**src/rtl/cpu_pkg.sv**
```systemverilog
// -----------------------------------------------------------------------------
// cpu_pkg
// Shared CPU constants used by the front-end stages.
//   XLEN_DEF / INST_W_DEF / RESET_PC_DEF : default widths and reset PC
//   INST_BYTES                           : PC increment per sequential fetch
//   NOP_INST                             : canonical NOP (consumed by decode)
//   cnt_width()                          : width of an occupancy counter that
//                                          must hold the value 'depth'
// -----------------------------------------------------------------------------
package cpu_pkg;

   localparam int          XLEN_DEF     = 32;
   localparam int          INST_W_DEF   = 32;
   localparam logic [31:0] RESET_PC_DEF = 32'h0000_0000;
   localparam int          INST_BYTES   = 4;
   localparam logic [31:0] NOP_INST     = 32'h0000_0013;

   function automatic int cnt_width(input int depth);
      return $clog2(depth) + 1;
   endfunction

endpackage

```
**src/rtl/fetch_unit_if.sv**
```systemverilog
// -----------------------------------------------------------------------------
// fetch_unit_if
// Bundles the instruction-memory port, the redirect port and the decode-side
// valid/ready port of the fetch stage.
//   master : fetch_unit side (drives requests and decode outputs)
//   slave  : environment side (memory, branch unit, decode)
// Signals:
//   imem_req_valid / imem_addr  fetch request and word address
//   imem_rdata                  instruction, returned one cycle after request
//   redirect_valid / redirect_pc  restart fetch at a new PC
//   out_valid / out_ready / out_inst / out_pc  head of the fetch buffer
//   fifo_count                  number of buffered entries
// -----------------------------------------------------------------------------
interface fetch_unit_if
   import cpu_pkg::*;
#(
   parameter int XLEN       = 32,
   parameter int INST_W     = 32,
   parameter int FIFO_DEPTH = 4
);

   localparam int CNT_W = cnt_width(FIFO_DEPTH);

   logic              imem_req_valid;
   logic [XLEN-1:0]   imem_addr;
   logic [INST_W-1:0] imem_rdata;
   logic              redirect_valid;
   logic [XLEN-1:0]   redirect_pc;
   logic              out_valid;
   logic              out_ready;
   logic [INST_W-1:0] out_inst;
   logic [XLEN-1:0]   out_pc;
   logic [CNT_W-1:0]  fifo_count;

   modport master (
      output imem_req_valid, imem_addr,
      input  imem_rdata,
      input  redirect_valid, redirect_pc,
      output out_valid,
      input  out_ready,
      output out_inst, out_pc, fifo_count
   );

   modport slave (
      input  imem_req_valid, imem_addr,
      output imem_rdata,
      output redirect_valid, redirect_pc,
      input  out_valid,
      output out_ready,
      input  out_inst, out_pc, fifo_count
   );

endinterface

```
**src/rtl/fetch_fifo.sv**
```systemverilog
// -----------------------------------------------------------------------------
// fetch_fifo
// Synchronous FIFO with flush for the fetch buffer. Head is read straight from
// storage, so an entry pushed in cycle N is visible at 'head' in cycle N+1.
// Push and pop in the same cycle are legal at any occupancy, including full.
//   clk, rst  : clock, synchronous active-high reset
//   flush     : discard all entries (wins over push/pop)
//   push/wdata: write an entry
//   pop       : remove head (ignored when empty)
//   head      : current head entry (don't-care when empty)
//   count     : occupancy, empty : count == 0
// -----------------------------------------------------------------------------
module fetch_fifo
   import cpu_pkg::*;
#(
   parameter  int WIDTH = 64,
   parameter  int DEPTH = 4,
   localparam int AW    = $clog2(DEPTH),
   localparam int CW    = cnt_width(DEPTH)
) (
   input  logic             clk,
   input  logic             rst,
   input  logic             flush,
   input  logic             push,
   input  logic             pop,
   input  logic [WIDTH-1:0] wdata,
   output logic [WIDTH-1:0] head,
   output logic [CW-1:0]    count,
   output logic             empty
);

   logic [WIDTH-1:0] mem_r [DEPTH];
   logic [AW-1:0]    wr_ptr_r;
   logic [AW-1:0]    rd_ptr_r;
   logic [CW-1:0]    count_r;
   logic             full_s;
   logic             do_push_s;
   logic             do_pop_s;

   // Effective push/pop; a pop frees the slot a same-cycle push reuses
   always_comb begin
      full_s    = (count_r == CW'(DEPTH));
      do_pop_s  = pop && (count_r != CW'(0)) && !flush;
      do_push_s = push && !flush && (!full_s || do_pop_s);
   end

   // Pointer and occupancy bookkeeping
   always_ff @(posedge clk) begin
      if (rst || flush) begin
         wr_ptr_r <= AW'(0);
         rd_ptr_r <= AW'(0);
         count_r  <= CW'(0);
      end else begin
         if (do_push_s) begin
            wr_ptr_r <= wr_ptr_r + AW'(1);
         end
         if (do_pop_s) begin
            rd_ptr_r <= rd_ptr_r + AW'(1);
         end
         case ({do_push_s, do_pop_s})
            2'b10:   count_r <= count_r + CW'(1);
            2'b01:   count_r <= count_r - CW'(1);
            default: count_r <= count_r;
         endcase
      end
   end

   // Entry storage (no reset needed: contents are qualified by count)
   always_ff @(posedge clk) begin
      if (do_push_s) begin
         mem_r[wr_ptr_r] <= wdata;
      end
   end

   assign head  = mem_r[rd_ptr_r];
   assign count = count_r;
   assign empty = (count_r == CW'(0));

   fetch_fifo_chk #(
      .DEPTH (DEPTH),
      .CW    (CW)
   ) u_chk (
      .clk   (clk),
      .rst   (rst),
      .flush (flush),
      .push  (push),
      .pop   (pop),
      .count (count_r)
   );

endmodule

```
**src/rtl/fetch_fifo_chk.sv**
```systemverilog
// -----------------------------------------------------------------------------
// fetch_fifo_chk
// Property checker for fetch_fifo: a push that is not matched by a pop must
// never arrive while the buffer is full.
//   clk, rst, flush, push, pop : observed FIFO controls
//   count                      : observed occupancy
// -----------------------------------------------------------------------------
module fetch_fifo_chk #(
   parameter int DEPTH = 4,
   parameter int CW    = 3
) (
   input logic          clk,
   input logic          rst,
   input logic          flush,
   input logic          push,
   input logic          pop,
   input logic [CW-1:0] count
);

   // Overflow guard: upstream issue gating must keep the buffer from overrunning
   a_no_overflow: assert property (
      @(posedge clk) disable iff (rst || flush)
      !(push && !pop && (count == CW'(DEPTH)))
   );

endmodule

```
**src/rtl/fetch_unit.sv**
```systemverilog
// -----------------------------------------------------------------------------
// fetch_unit
// Instruction-fetch stage. Owns the PC, issues one sequential word fetch per
// cycle while buffer space is guaranteed, tags each returning word with its PC
// and queues it for decode. A redirect flushes the buffer, kills the fetch in
// flight and restarts at the (word-aligned) redirect target.
//   CLK, RST : clock, synchronous active-high reset
//   bus      : fetch_unit_if.master (imem, redirect and decode ports)
// Timing: request in cycle N -> rdata in N+1 -> out_valid in N+2.
// -----------------------------------------------------------------------------
module fetch_unit
   import cpu_pkg::*;
#(
   parameter int              XLEN       = XLEN_DEF,
   parameter int              INST_W     = INST_W_DEF,
   parameter logic [XLEN-1:0] RESET_PC   = XLEN'(RESET_PC_DEF),
   parameter int              FIFO_DEPTH = 4
) (
   input logic          CLK,
   input logic          RST,
   fetch_unit_if.master bus
);

   localparam int CW = cnt_width(FIFO_DEPTH);
   localparam int EW = INST_W + XLEN;

   logic [XLEN-1:0] pc_r;
   logic [XLEN-1:0] tag_r;
   logic            inflight_r;

   logic [CW-1:0]   count_s;
   logic [EW-1:0]   head_s;
   logic            empty_s;
   logic            pop_s;
   logic            push_s;
   logic            issue_s;
   logic [CW:0]     occ_s;

   // Issue/return control. Occupancy counts the word in flight as already
   // buffered and credits a same-cycle pop, so a full buffer that is being
   // drained still sustains one fetch per cycle without ever overflowing.
   always_comb begin
      pop_s   = !empty_s && bus.out_ready;
      occ_s   = {1'b0, count_s} + (CW+1)'(inflight_r) - (CW+1)'(pop_s);
      issue_s = !RST && !bus.redirect_valid && (occ_s < (CW+1)'(FIFO_DEPTH));
      // A redirect in the return cycle kills the word arriving now
      push_s  = inflight_r && !bus.redirect_valid && !RST;
   end

   // PC, in-flight flag and PC tag of the outstanding fetch
   always_ff @(posedge CLK) begin
      if (RST) begin
         pc_r       <= RESET_PC;
         tag_r      <= RESET_PC;
         inflight_r <= 1'b0;
      end else if (bus.redirect_valid) begin
         pc_r       <= {bus.redirect_pc[XLEN-1:2], 2'b00};
         inflight_r <= 1'b0;
      end else if (issue_s) begin
         pc_r       <= pc_r + XLEN'(INST_BYTES);
         tag_r      <= pc_r;
         inflight_r <= 1'b1;
      end else begin
         inflight_r <= 1'b0;
      end
   end

   fetch_fifo #(
      .WIDTH (EW),
      .DEPTH (FIFO_DEPTH)
   ) u_fifo (
      .clk   (CLK),
      .rst   (RST),
      .flush (bus.redirect_valid),
      .push  (push_s),
      .pop   (pop_s),
      .wdata ({bus.imem_rdata, tag_r}),
      .head  (head_s),
      .count (count_s),
      .empty (empty_s)
   );

   assign bus.imem_req_valid = issue_s;
   assign bus.imem_addr      = pc_r;
   assign bus.out_valid      = !empty_s;
   assign bus.out_inst       = head_s[EW-1:XLEN];
   assign bus.out_pc         = head_s[XLEN-1:0];
   assign bus.fifo_count     = count_s;

endmodule

```
**src/flat_wrapper.sv**
```systemverilog
// flat-port wrapper written by rule: the top's interface ports become plain ports
module fetch_unit_flat import cpu_pkg::*;
#(
   parameter int              XLEN       = XLEN_DEF,
   parameter int              INST_W     = INST_W_DEF,
   parameter logic [XLEN-1:0] RESET_PC   = XLEN'(RESET_PC_DEF),
   parameter int              FIFO_DEPTH = 4
)
  (CLK, RST, bus_imem_req_valid, bus_imem_addr, bus_imem_rdata, bus_redirect_valid, bus_redirect_pc, bus_out_valid, bus_out_ready, bus_out_inst, bus_out_pc, bus_fifo_count);
  fetch_unit_if #(.XLEN(XLEN), .INST_W(INST_W), .FIFO_DEPTH(FIFO_DEPTH)) bus_i ();
  input logic CLK;
  input logic RST;
  output wire logic [$bits(bus_i.imem_req_valid)-1:0] bus_imem_req_valid;
  output wire logic [$bits(bus_i.imem_addr)-1:0] bus_imem_addr;
  input wire logic [$bits(bus_i.imem_rdata)-1:0] bus_imem_rdata;
  input wire logic [$bits(bus_i.redirect_valid)-1:0] bus_redirect_valid;
  input wire logic [$bits(bus_i.redirect_pc)-1:0] bus_redirect_pc;
  output wire logic [$bits(bus_i.out_valid)-1:0] bus_out_valid;
  input wire logic [$bits(bus_i.out_ready)-1:0] bus_out_ready;
  output wire logic [$bits(bus_i.out_inst)-1:0] bus_out_inst;
  output wire logic [$bits(bus_i.out_pc)-1:0] bus_out_pc;
  output wire logic [$bits(bus_i.fifo_count)-1:0] bus_fifo_count;
  assign bus_imem_req_valid = bus_i.imem_req_valid;
  assign bus_imem_addr = bus_i.imem_addr;
  assign bus_i.imem_rdata = bus_imem_rdata;
  assign bus_i.redirect_valid = bus_redirect_valid;
  assign bus_i.redirect_pc = bus_redirect_pc;
  assign bus_out_valid = bus_i.out_valid;
  assign bus_i.out_ready = bus_out_ready;
  assign bus_out_inst = bus_i.out_inst;
  assign bus_out_pc = bus_i.out_pc;
  assign bus_fifo_count = bus_i.fifo_count;
  fetch_unit #(.XLEN(XLEN), .INST_W(INST_W), .RESET_PC(RESET_PC), .FIFO_DEPTH(FIFO_DEPTH)) u_core (.CLK(CLK), .RST(RST), .bus(bus_i));
endmodule
```
**config.mk**
```make
export PLATFORM = ihp-sg13g2
export DESIGN_NAME = fetch_unit_flat
export DESIGN_NICKNAME = d
export VERILOG_FILES = /design/src/rtl/cpu_pkg.sv /design/src/rtl/fetch_unit_if.sv /design/src/rtl/fetch_fifo.sv /design/src/rtl/fetch_fifo_chk.sv /design/src/rtl/fetch_unit.sv /design/src/flat_wrapper.sv
export SDC_FILE = /design/constraint.sdc
export NUM_CORES = 1
export LEC_CHECK = 0
export ABC_CLOCK_PERIOD_IN_PS = 1400
export BUFFER_PORTS_ARGS = -buffer_cell sg13g2_buf_4
export CAP_MARGIN = 10
export CELL_PAD_IN_SITES_DETAIL_PLACEMENT = 0
export CELL_PAD_IN_SITES_GLOBAL_PLACEMENT = 1
export CORE_ASPECT_RATIO = 1.2
export CORE_MARGIN = 24
export CORE_UTILIZATION = 30
export CTS_BUF_LIST = sg13g2_buf_8
export CTS_CLUSTER_DIAMETER = 80
export CTS_CLUSTER_SIZE = 5
export DETAILED_ROUTE_END_ITERATION = 12
export HOLD_SLACK_MARGIN = 0.12
export PLACE_DENSITY_LB_ADDON = 0.08
export SYNTH_ARGS = -nofsm -noshare
export SYNTH_HDL_FRONTEND = slang
export SYNTH_SLANG_ARGS = --single-unit
export TNS_END_PERCENT = 5
```
**constraint.sdc**
```tcl
create_clock -name CLK -period 1.4 [get_ports CLK]
set_input_delay 0.28 -clock CLK [delete_from_list [all_inputs] [get_ports CLK]]
set_output_delay 0.28 -clock CLK [all_outputs]
set_load 0.02 [all_outputs]
```
==> Word-level counts from Yosys, hierarchy flattened <==
Memories as Yosys holds them, arrays and structs flattened. A register that Yosys moved wholly into a read port is not among the register bits.
Index checks and enable logic that the tools add are counted.
{ "word_totals": {"n_memories": 1, "output_inout_bits": 101, "ram_bits": 256, "ff_bits": 72, "word_cells": 49, "inputBits": 68} }
{ "op_classes": {"n_reduce_logical": 21, "muxes": 8, "n_eq_ne": 3, "n_bitwise": 1, "n_addsub": 7, "magnitude_cmp": 1} }
{ "memory_table": {"columns": ["memory", "words", "word_bits", "read_ports", "rd_clocked_by_memory_dff", "wr", "line_no", "source"], "rows": [
  ["u_core.u_fifo.mem_r", 4, 64, 1, 1, 1, "fetch_fifo.sv:32", "logic [WIDTH-1:0] mem_r [DEPTH];"]
]} }
{ "ops": {"columns": ["cell", "n"], "rows": [
  ["two-way mux 32 bit", 2],
  ["adder 32 x 3 -> 32 bit (second input constant)", 1],
  ["logical AND 1 bit", 9],
  ["one-hot mux 3 bit (2 select lines)", 1],
  ["adder 2 x 1 -> 2 bit (second input constant)", 2],
  ["adder 3 x 1 -> 4 bit", 1],
  ["logical NOT 1 bit", 4],
  ["< comparator 4 x 3 -> 1 bit (second input constant)", 1],
  ["two-way mux 2 bit", 2],
  ["nonzero test 2 bit", 2],
  ["subtractor 4 x 1 -> 4 bit", 1],
  ["adder 3 x 1 -> 3 bit (second input constant)", 1],
  ["== test 3 bit (second input constant)", 1],
  ["logical NOT 3 bit", 1],
  ["two-way mux 1 bit", 3],
  ["nonzero test 3 bit", 1],
  ["subtractor 3 x 1 -> 3 bit (second input constant)", 1],
  ["== test 2 x 1 -> 1 bit (second input constant)", 1],
  ["== test 2 bit (second input constant)", 1],
  ["logical OR 1 bit", 2],
  ["AND reduction 2 bit", 1],
  ["OR reduction 2 bit", 1],
  ["NOT 1 bit", 1]
]} }

==> Longest topological paths before layout <==
Gate-level depths: netlist (run 1).
{ "logic_depth": {"depth_word": 9, "mapped_depth": 10, "mapped_depth_nobuf": 6} }

==> Modules after synthesis <==
From an unflattened synthesis (run 1), not the netlist that was laid out.
{ "hier_totals": {"hier_cells": 1038, "area_unflattened_um2": 27491.6} }
{ "modules_own_cells": {"columns": ["mod", "area_each_um2", "seq_area_each_um2", "cells_each", "n_inst"], "rows": [
  ["fetch_fifo", 21718.4, 12982.0, 674, 1],
  ["fetch_unit", 5773.2, 2988.3, 364, 1]
]} }

==> Worst setup path before layout (run 1) <==
Ideal clock, no wire load.
{ "synth_path": {"path_type": "flip-flop to flip-flop", "startpoint": "register u_core.pc_r[9] (netlist: u_core.bus.imem_addr[9])", "endpoint": "register u_core.pc_r[28] (netlist: u_core.bus.imem_addr[28])", "synth_period_minus_slack_ns": 1.302, "path_stages_with_launch": 9, "path_slack_ns": 0.098, "t_required_ns": 1.280, "arrival_time_ns": 1.182, "cell_sequence": "dfrbpq_1 > and4_1 > buf_2 > nand4_1 > buf_4 > buf_8 > nor4_2 > or3_1 > and4_1"} }
{ "synth_between": {"elab_chain_len": 3} }
{ "synth_lines": {"columns": ["item", "line_no", "source"], "rows": [
  ["from (decl)", "fetch_unit.sv:27", "logic [XLEN-1:0] pc_r;"],
  ["from (signal assigned)", "fetch_unit.sv:57", "pc_r <= {bus.redirect_pc[XLEN-1:2], 2'b00};"],
  ["from (signal assigned)", "fetch_unit.sv:60", "pc_r <= pc_r + XLEN'(INST_BYTES);"],
  ["adder 32 x 3 -> 32 bit", "fetch_unit.sv:60", null],
  ["two-way mux 32 bit", "fetch_unit.sv:59", "end else if (issue_s) begin"],
  ["two-way mux 32 bit", "fetch_unit.sv:56", "end else if (bus.redirect_valid) begin"]
]} }
Every way passes these cells. The select of a mux whose other input is x is not followed.
A chain may end at the register's enable or synchronous reset.

==> results of run 1 <==
## layout make-up
class                   count  area [sq um]  area share
clock buffers              81          1910      0.0541
flip-flops and latches    318         15600       0.442
inverters                  18           107     0.00303
tie cells                 322          2340      0.0662
clock inverters             2          10.9    0.000309
repair buffers            374          5330       0.151
multi-input cells         608         10000       0.283
## cells by family after synthesis
| logic type | synth area share |
|---|---|
| DFF | 0.571 |
| muxes | 0.252 |
| and+or+nand+nor | 0.0789 |
| buffers and inverters | 0.0642 |
| AOI/OAI and AO/OA | 0.0240 |
| xor gates and xnor gates | 0.00852 |
| other | 0.000532 |
## worst register-to-register path: stages (launching register included)
cell and delay (ps):
dfrbpq_2 200, nor2_2 100, a221oi_1 120, buf_1 90, buf_1 60, buf_2 80, buf_8 90, buf_1 110
nor4_2 160, or3_1 120, and4_1 150
## power by group through the flow
stage	logic (mW)	registers (mW)	clock network [mW]
2_1_floorplan	0.875	13.1	0
3_3_place_gp	1.66	13.1	0
3_5_place_dp	1.66	13.1	0
4_1_cts	1.76	13.0	7.09
5_1_grt	1.89	13.0	7.48
6_report	1.72	13.0	6.92
## synthesized netlist by cell type
cell type and number:
dfrbpq_1 318, mux2_1 249, nand2_1 64, mux4_1 62
o21ai_1 39, a21oi_1 27, nand3_1 27, buf_1 26
buf_16 18, buf_2 16, buf_8 16, inv_1 15
xnor2_1 15, and4_1 14, nand2b_1 14, or3_1 14
nor2_1 13, nor4_2 12, nand4_1 11, nor3_1 10
buf_4 8, nor4_1 8, and3_1 6, nand3b_1 5
and2_1 4, a221oi_1 3, nor2_2 3, inv_2 2
or2_1 2, a22oi_1 1, and3_2 1, inv_4 1
nand2b_2 1, nor2b_1 1, nor3_2 1, tiehi 1
tielo 1, xor2_1 1
## sequential cells by signal, summed over array words and instances, names as in the netlist, named ones only
register,cells
u_core.bus.imem_addr,30
u_core.inflight_r,1
u_core.tag_r,30
u_core.u_fifo.count,3
u_core.u_fifo.mem_r,248
u_core.u_fifo.rd_ptr_r,2
u_core.u_fifo.wr_ptr_r,2
## metal layers
metal	part of all wire	up-vias	track usage	routed length, microns
Metal1	-	5178	-	-
Metal2	0.50	4205	0.129	27100
Metal3	0.49	31	0.105	26500
Metal4	0.0023	0	0.000172	121
Metal5	0	-	0	0
## worst paths after layout
path	slack (ps)	startpoint	to	depth (start not counted)
hold / removal	160	bus_redirect_pc[7]	u_core.bus.imem_addr[7]$_SDFFE_PP0P_	3
setup / recovery	-50	flop	bus_out_pc[2]	4
setup reg to reg	-10	u_core.u_fifo.count[1]$_SDFFE_PP0P_	u_core.bus.imem_addr[29]$_SDFFE_PP0P_	10
hold reg to reg	320	u_core.u_fifo.mem_r[0][47]$_DFFE_PP_	u_core.u_fifo.mem_r[0][47]$_DFFE_PP_	1
## per-stage QoR
step	worst slack [ps]	hold slack (ps)	utilization
floorplan	98.1	296	-
global placement	-151	308	0.361
detailed placement	-156	309	0.361
CTS	-109	123	0.393
global route	-169	128	0.395
finish	-51.9	158	0.395
## timing repair
action	in CTS	in global routing
endpoints found under the setup margin	69	131
resized for setup	30	15
pin swaps	12	10
hold buffers	45	2
setup buffers	4	0
hold endpoints to repair	141	2
==> results.toml, run 1 <==
[cts]
cts-root-buf = "buf_8"
clock_sinks = 318
cts_tree = "done"
cts_buffers = 81
clk_pin_slew_worst_paths_ps = 30
cts_buffer_depth = 3
clock_latency_ps = 350
ctsHtreeMaxLevel = 4

[timing]
min_period_over_period = 1.04
finalMaxSlewViolations = 0
clock_skew_ps = 7.52
setup_viol = 31
fmax_ghz = 0.689
drv_fanout = 1
hold_violations = 0
grt_setup_unrepaired = "true"
setup_tns_ps = -491
fin_ws_ps = -51.9
relSlewSlack = 0.884
worst-slew-pin-transition_ps = 290
period_minus_slack_ps = 1450

[critical_path]
critPathTopFamily = "buffers and inverters"
path_class = "flop to output port"
end_kind = "output port"
slowest_delay_ps = 280
cp-start-kind = "flop"
path_cells = "buf_8, buf_8, mux4_1, buf_4"
arrival_ps = 1170
worst-path-buf-inv = 3
cp_common_cell = "buf_8"
crit_required_ps = 1120
slowest_stage = "mux4_1"
critical_path.max_fanout = 7

[pwr]
power.total_mw = 21.6
p_sw_frac = 0.166
pwr-share-comb = 0.080
p_clk_frac = 0.320
irDropWorstVdd_v = 0.0131
power.internal_mw = 18.0
leakage_nw = 3630
power.density_nw_per_um2 = 613
p_sw_mw = 3.60
seq_power_share = 0.601

[final_layout]
final_common_cell = "tiehi"
stdcell_count = 1723
nFillCells = 5366
insertedDiodeCount = 0
layout_common_cells = "tiehi, dfrbpq_1, mux2_1"
drive_gt1_frac = 0.212
fin_area_sq_um = 35300
final_nets = 1791
syn2layout_area_growth_pct = 29.4

[floorplan]
coreArea_sq_um = 89400
num_io_pins = 169
die_h_microns = 378
start_util = 0.305
die-area_sq_um = 122000
rows = 86
die_w_microns = 323
n_tap_cell = 0

[hold_path]
hp-class = "primary input to flop"

[synthesis]
synth_cell_types = 38
seq_area_frac_synth = 0.571
syn_area_sq_um = 27300
syn_inst = 1030
yosysWarningCount = 1
syn_avg_cell_area_sq_um = 26.5
ys_ff_latch = 318
synth.top_cell.area_share = 0.571
synth_top_cell_by_area = "dfrbpq_1"
synthTopCellsByArea = "dfrbpq_1, mux2_1, mux4_1, buf_16, nand2_1"

[global_routing]
grt_usage = 0.0580
antenna_found_initial = 0
grt_pass1_vias = 10700
grt_overflow = 0
grt_max_degree = 17
grt_pass1_wl_microns = 80500

[outcome]
status = "finished, violations left"
failed_checks = "max-fanout violations, negative setup slack"

[placement]
gp_congestion = 0.511
dp_hpwl_microns = 40800
placed_cell_area_sq_um = 32300
portBuffers = 162
dp_cells = 1589

[drt]
finalWirelength_microns = 53700
vias = 9414
drc = 0
wl_per_cell_microns = 31.1
drt_iter0_drc = 264
avgViaCountPerCell = 5.46
ant_nets = 0
firstDrtPassIters = 4

[job]
drv_cap = 0
No activity file was read; power rests on OpenSTA's default activity.
==> inputs of run 2 (changes only) <==
==> constraint.sdc (replaced) <==
create_clock -name CLK -period 1.4 [get_ports CLK]
set_input_delay 0 -clock CLK [delete_from_list [all_inputs] [get_ports CLK]]
set_output_delay 0 -clock CLK [all_outputs]
set_load 0.02 [all_outputs]
==> run 2 against run 1 <==
The run ends with max-fanout violations unresolved. Worst setup slack improved by 64 ps. Fmax rose by 4.6%. Via count fell by 0.55%. Sequential power barely moved. Core utilization fell by 0.26 points. Power barely moved. Highest routed layer is now Metal5.
==> results.toml, run 2 (synthesis results as in run 1) <==
[outcome]
status = "finished, violations left"
failed_checks = "max-fanout violations"

[critical_path]
arrival_ps = 1610
worst-path-buf-inv = 4
cp-start-kind = "primary input"
path_class = "primary input to flop"
r2r_setup_slack_ps = 90
slowest_stage = "dlygate4sd3_1"
end_kind = "flop"
path_cells = "dlygate4sd3_1, buf_4, nand2b_2, dlygate4sd3_1, nand3_1, o21ai_1, a221oi_1, dlygate4sd3_1"
critPathTopFamily = "buffers and inverters"
critical_path.max_fanout = 4
crit_required_ps = 1630
cp_common_cell = "dlygate4sd3_1"
slowest_delay_ps = 400

[final_layout]
fin_area_sq_um = 35100
insertedDiodeCount = 0
final_nets = 1803
final_common_cell = "tiehi"
syn2layout_area_growth_pct = 28.6
drive_gt1_frac = 0.195
layout_common_cells = "tiehi, dfrbpq_1, mux2_1"
top_register = "u_core.u_fifo.mem_r"
largest_reg_flops = 248
nFillCells = 5345
utilization = 0.392

[drt]
vias = 9362
firstDrtPassIters = 4
finalWirelength_microns = 53500
wl_per_cell_microns = 30.8
drt_iter0_drc = 231
avgViaCountPerCell = 5.40
drc = 0
ant_nets = 0

[timing]
min_period_over_period = 0.991
hold_violations = 0
relSlewSlack = 0.903
fin_ws_ps = 12.2
period_minus_slack_ps = 1390
clock_skew_ps = 8.56
worst-slew-pin-transition_ps = 244
fmax_ghz = 0.721
setup_viol = 0
finalMaxSlewViolations = 0
drv_fanout = 1
grt_setup_unrepaired = "true"

[hold_path]
hp-class = "primary input to flop"

[cts]
clock_sinks = 318
cts_buffers = 81
clock_latency_ps = 350
cts_buffer_depth = 3
clk_pin_slew_worst_paths_ps = 30
cts-root-buf = "buf_8"
cts_tree = "done"
ctsHtreeMaxLevel = 4

[global_routing]
grt_max_degree = 17
antenna_found_initial = 0
grt_overflow = 0
grt_pass1_wl_microns = 80200
grt_pass1_vias = 10800
grt_usage = 0.0580

[floorplan]
n_tap_cell = 0
die_h_microns = 378
rows = 86
start_util = 0.305
die_w_microns = 323
die-area_sq_um = 122000
num_io_pins = 169
coreArea_sq_um = 89400

[pwr]
leakage_nw = 3640
power.density_nw_per_um2 = 617
irDropWorstVdd_v = 0.0162

[placement]
portBuffers = 162
gp_congestion = 0.515
pre_cts_ws_ps = 99.6
placed_cell_area_sq_um = 31900
dp_hpwl_microns = 40300

[job]
drv_cap = 0
run 2: where the power goes:
group	switching [mW]	internal, mW
Combinational	0.764	0.983
Sequential	0.155	12.8
Clock	2.65	4.24
Total	3.57	18.1
run 2: tightest hold or removal path: stages:
cell     delay (ps)
buf_4            60
buf_1           130
buf_1           170
nand2_1          60
a21oi_1          50
run 2: final cells by class:
class / count / area [sq um] / area share
clock buffer: 81 / 1910 / 0.0545
clock inverter: 1 / 7.26 / 0.000207
inverter: 18 / 107 / 0.00305
multi-input combinational: 608 / 9920 / 0.283
sequential: 318 / 15600 / 0.445
tie: 322 / 2340 / 0.0667
timing repair buffer: 386 / 5190 / 0.148
run 2: final timing paths:
| check | start | end | depth (start not counted) |
|---|---|---|---|
| setup / recovery | bus_out_ready | u_core.u_fifo.count[2]$_SDFFE_PP0P_ | 8 |
| hold / removal | bus_redirect_valid | u_core.bus.imem_addr[17]$_SDFFE_PP0P_ | 5 |
| setup reg to reg | u_core.bus.imem_addr[10]$_SDFFE_PP0P_ | u_core.bus.imem_addr[30]$_SDFFE_PP0P_ | 7 |
| hold reg to reg | u_core.u_fifo.mem_r[0][16]$_DFFE_PP_ | u_core.u_fifo.mem_r[0][16]$_DFFE_PP_ | 1 |
run 2: per-stage QoR:
stage / hold WS [ps] / TNS [ps] / total power [mW] / std cells
2_1_floorplan: 110 / 0 / 14.0 / 1350
3_3_place_gp: 173 / 0 / 14.8 / 1580
3_5_place_dp: 174 / 0 / 14.8 / 1580
4_1_cts: 138 / -39.2 / 21.9 / 1733
5_1_grt: 155 / -79.5 / 22.4 / 1734
6_report: 170 / 0 / 21.6 / 1734
run 2: per-layer routing:
metal	GRT usage	wire (microns)
Metal3	0.103	26100
Metal2	0.131	27300
Metal4	0	69
Metal5	0	14
run 2: timing repair:
item | 4_1_cts | 5_1_grt
setup buffers | 1 | 1
hold buffers | 70 | 0
pin swaps | 1 | 2
hold endpoints to repair | 179 | 0
gates resized for setup | 9 | 8
setup endpoints to repair | 29 | 48
==> inputs of run 3 (changes only) <==
- ABC_CLOCK_PERIOD_IN_PS: 1400 -> 1200
- clock period: 1.4 -> 1.2 ns (I/O delays scaled with it)
==> run 3 against run 2 <==
Sequential power grew 17%. Via count rose by 2.6%. Flip-flop and latch count unchanged. Count of clock-buffer cells in the layout is the same. Die area stayed put. Routed wire length is 1.3% higher. Combinational power up 20%. Critical path depth stayed put. Power rose by 17%. The run ends with max-fanout violations, negative setup slack unresolved. Largest cell class unchanged. Core utilization increased by 1.7 points. Design area increased by 4.4%.
==> results.toml, run 3 (synthesis results as in run 1) <==
[outcome]
status = "finished, violations left"
failed_checks = "max-fanout violations, negative setup slack"

[cts]
clock_sinks = 318
cts-root-buf = "buf_8"
cts_tree = "done"
ctsHtreeMaxLevel = 4
cts_buffers = 81
clk_pin_slew_worst_paths_ps = 30
clock_latency_ps = 340
cts_buffer_depth = 3

[placement]
portBuffers = 162
placed_cell_area_sq_um = 32600
gp_congestion = 0.513
dp_hpwl_microns = 40600

[final_layout]
multi_input_area_sq_um = 10000
final_nets = 1842
fin_area_sq_um = 36600
nFillCells = 5313
syn2layout_area_growth_pct = 34.2
top_register = "u_core.u_fifo.mem_r"
largest_reg_flops = 248
layout_common_cells = "tiehi, dfrbpq_1, mux2_1"
insertedDiodeCount = 0
drive_gt1_frac = 0.232
final_common_cell = "tiehi"
final-seq-area_sq_um = 15600

[timing]
worst-slew-pin-transition_ps = 248
hold_violations = 0
period_minus_slack_ps = 1270
relSlewSlack = 0.901
fmax_ghz = 0.790
min_period_over_period = 1.06
fin_ws_ps = -66.6
grt_setup_unrepaired = "true"
clock_skew_ps = 11.4
finalMaxSlewViolations = 0
hold_slack_ps = 170
setup_tns_ps = -410
drv_fanout = 1
setup_viol = 16

[drt]
firstDrtPassIters = 4
vias = 9607
metal4_wirelength_microns = 129
finalWirelength_microns = 54200
avgViaCountPerCell = 5.39
wl_metal3_microns = 27300
drc = 0
metal2_length_microns = 26700
drt_iter0_drc = 265
wl_per_cell_microns = 30.4
ant_nets = 0

[floorplan]
die_h_microns = 378
coreArea_sq_um = 89400
n_tap_cell = 0
die_w_microns = 323
die-area_sq_um = 122000
num_io_pins = 169
start_util = 0.305
rows = 86

[critical_path]
critical_path.max_fanout = 8
crit_required_ps = 1420
arrival_ps = 1480
path_cells = "nor2_2, a221oi_1, buf_2, buf_8, buf_16, nor4_2, or3_1, and4_1"
path_class = "flop to flop"
cp-start-kind = "flop"
slowest_stage = "dfrbpq_2"
end_kind = "flop"
slowest_delay_ps = 190

[global_routing]
grt_pass1_vias = 11100
antenna_found_initial = 0
grt_usage = 0.0582
grt_overflow = 0
grt_pass1_wl_microns = 81500
grt_max_degree = 17

[pwr]
leakage_nw = 3570
irDropWorstVdd_v = 0.0109
power.total_mw = 25.4
power.density_nw_per_um2 = 693

[job]
drv_cap = 0

[hold_path]
hp-class = "primary input to flop"
==> run 3: cell types whose count changed in the layout (fill, tap and decap cells not counted), moves of 5 or more <==
| cell | before | now |
|---|---|---|
| a21oi_1 | 27 | 22 |
| a21oi_2 | 0 | 5 |
| buf_1 | 84 | 77 |
| buf_16 | 0 | 20 |
| buf_2 | 25 | 31 |
| buf_8 | 104 | 122 |
| dfrbpq_1 | 316 | 304 |
| dfrbpq_2 | 2 | 14 |
| inv_1 | 15 | 23 |
| nand2_1 | 64 | 57 |
| nand2_2 | 0 | 7 |
==> run 3: metrics by stage <==
stage	setup slack, ps	instances	utilization
6_report	-66.6	1781	0.409
3_3_place_gp	-48.7	1610	0.364
2_1_floorplan	-32.3	1350	-
5_1_grt	-131	1781	0.409
3_5_place_dp	-61.4	1610	0.364
4_1_cts	-44.4	1777	0.402
==> run 3: worst paths after layout <==
kind                                                            from                                     end  slack [ps]  depth (start not counted)
worst max-delay path             u_core.u_fifo.count[1]$_SDFFE_PP0P_   u_core.bus.imem_addr[27]$_SDFFE_PP0P_         -70                          8
worst min-delay path                              bus_redirect_valid  u_core.u_fifo.wr_ptr_r[1]$_SDFFE_PP0P_         170                          6
worst max register to register   u_core.u_fifo.count[1]$_SDFFE_PP0P_   u_core.bus.imem_addr[27]$_SDFFE_PP0P_         -70                          8
worst min register to register  u_core.u_fifo.mem_r[3][55]$_DFFE_PP_    u_core.u_fifo.mem_r[3][55]$_DFFE_PP_         310                          1
==> run 3: worst max-delay path, delay by kind of cell (launching register included) <==
| kind | cells | cell delay (ps) |
|---|---|---|
| compound gates | 1 | 110 |
| buf+inv | 3 | 290 |
| simple gates | 4 | 560 |
| flops | 1 | 190 |
==> run 3: area by class of cell <==
class,instances,area share
tie cells,322,0.0639
repair buffers,425,0.179
multi-input cells,608,0.274
clock inverters,9,0.00139
flip-flops and latches,318,0.426
clock buffers,81,0.0522
inverters,18,0.00293
==> run 3: layer usage <==
metal / GRT usage / vias to the layer above / part of all wire
Metal2: 0.127 / 4299 / 0.49
Metal4: 0 / 2 / 0.0024
Metal3: 0.107 / 31 / 0.50
Metal5: 0 / - / 0.000074
Metal1: - / 5275 / -
==> run 3: power by group <==
group	internal [mW]	switching, mW
clock network	4.97	3.14
logic	1.19	0.911
registers	15.0	0.181
total	21.1	4.23
==> run 3: timing repair <==
item / 4_1_cts / 5_1_grt
pin swaps: 9 / 21
setup buffers: 8 / 4
endpoints found under the hold margin: 162 / 0
hold buffers: 70 / 0
setup endpoints to repair: 253 / 280
gates resized for setup: 35 / 64
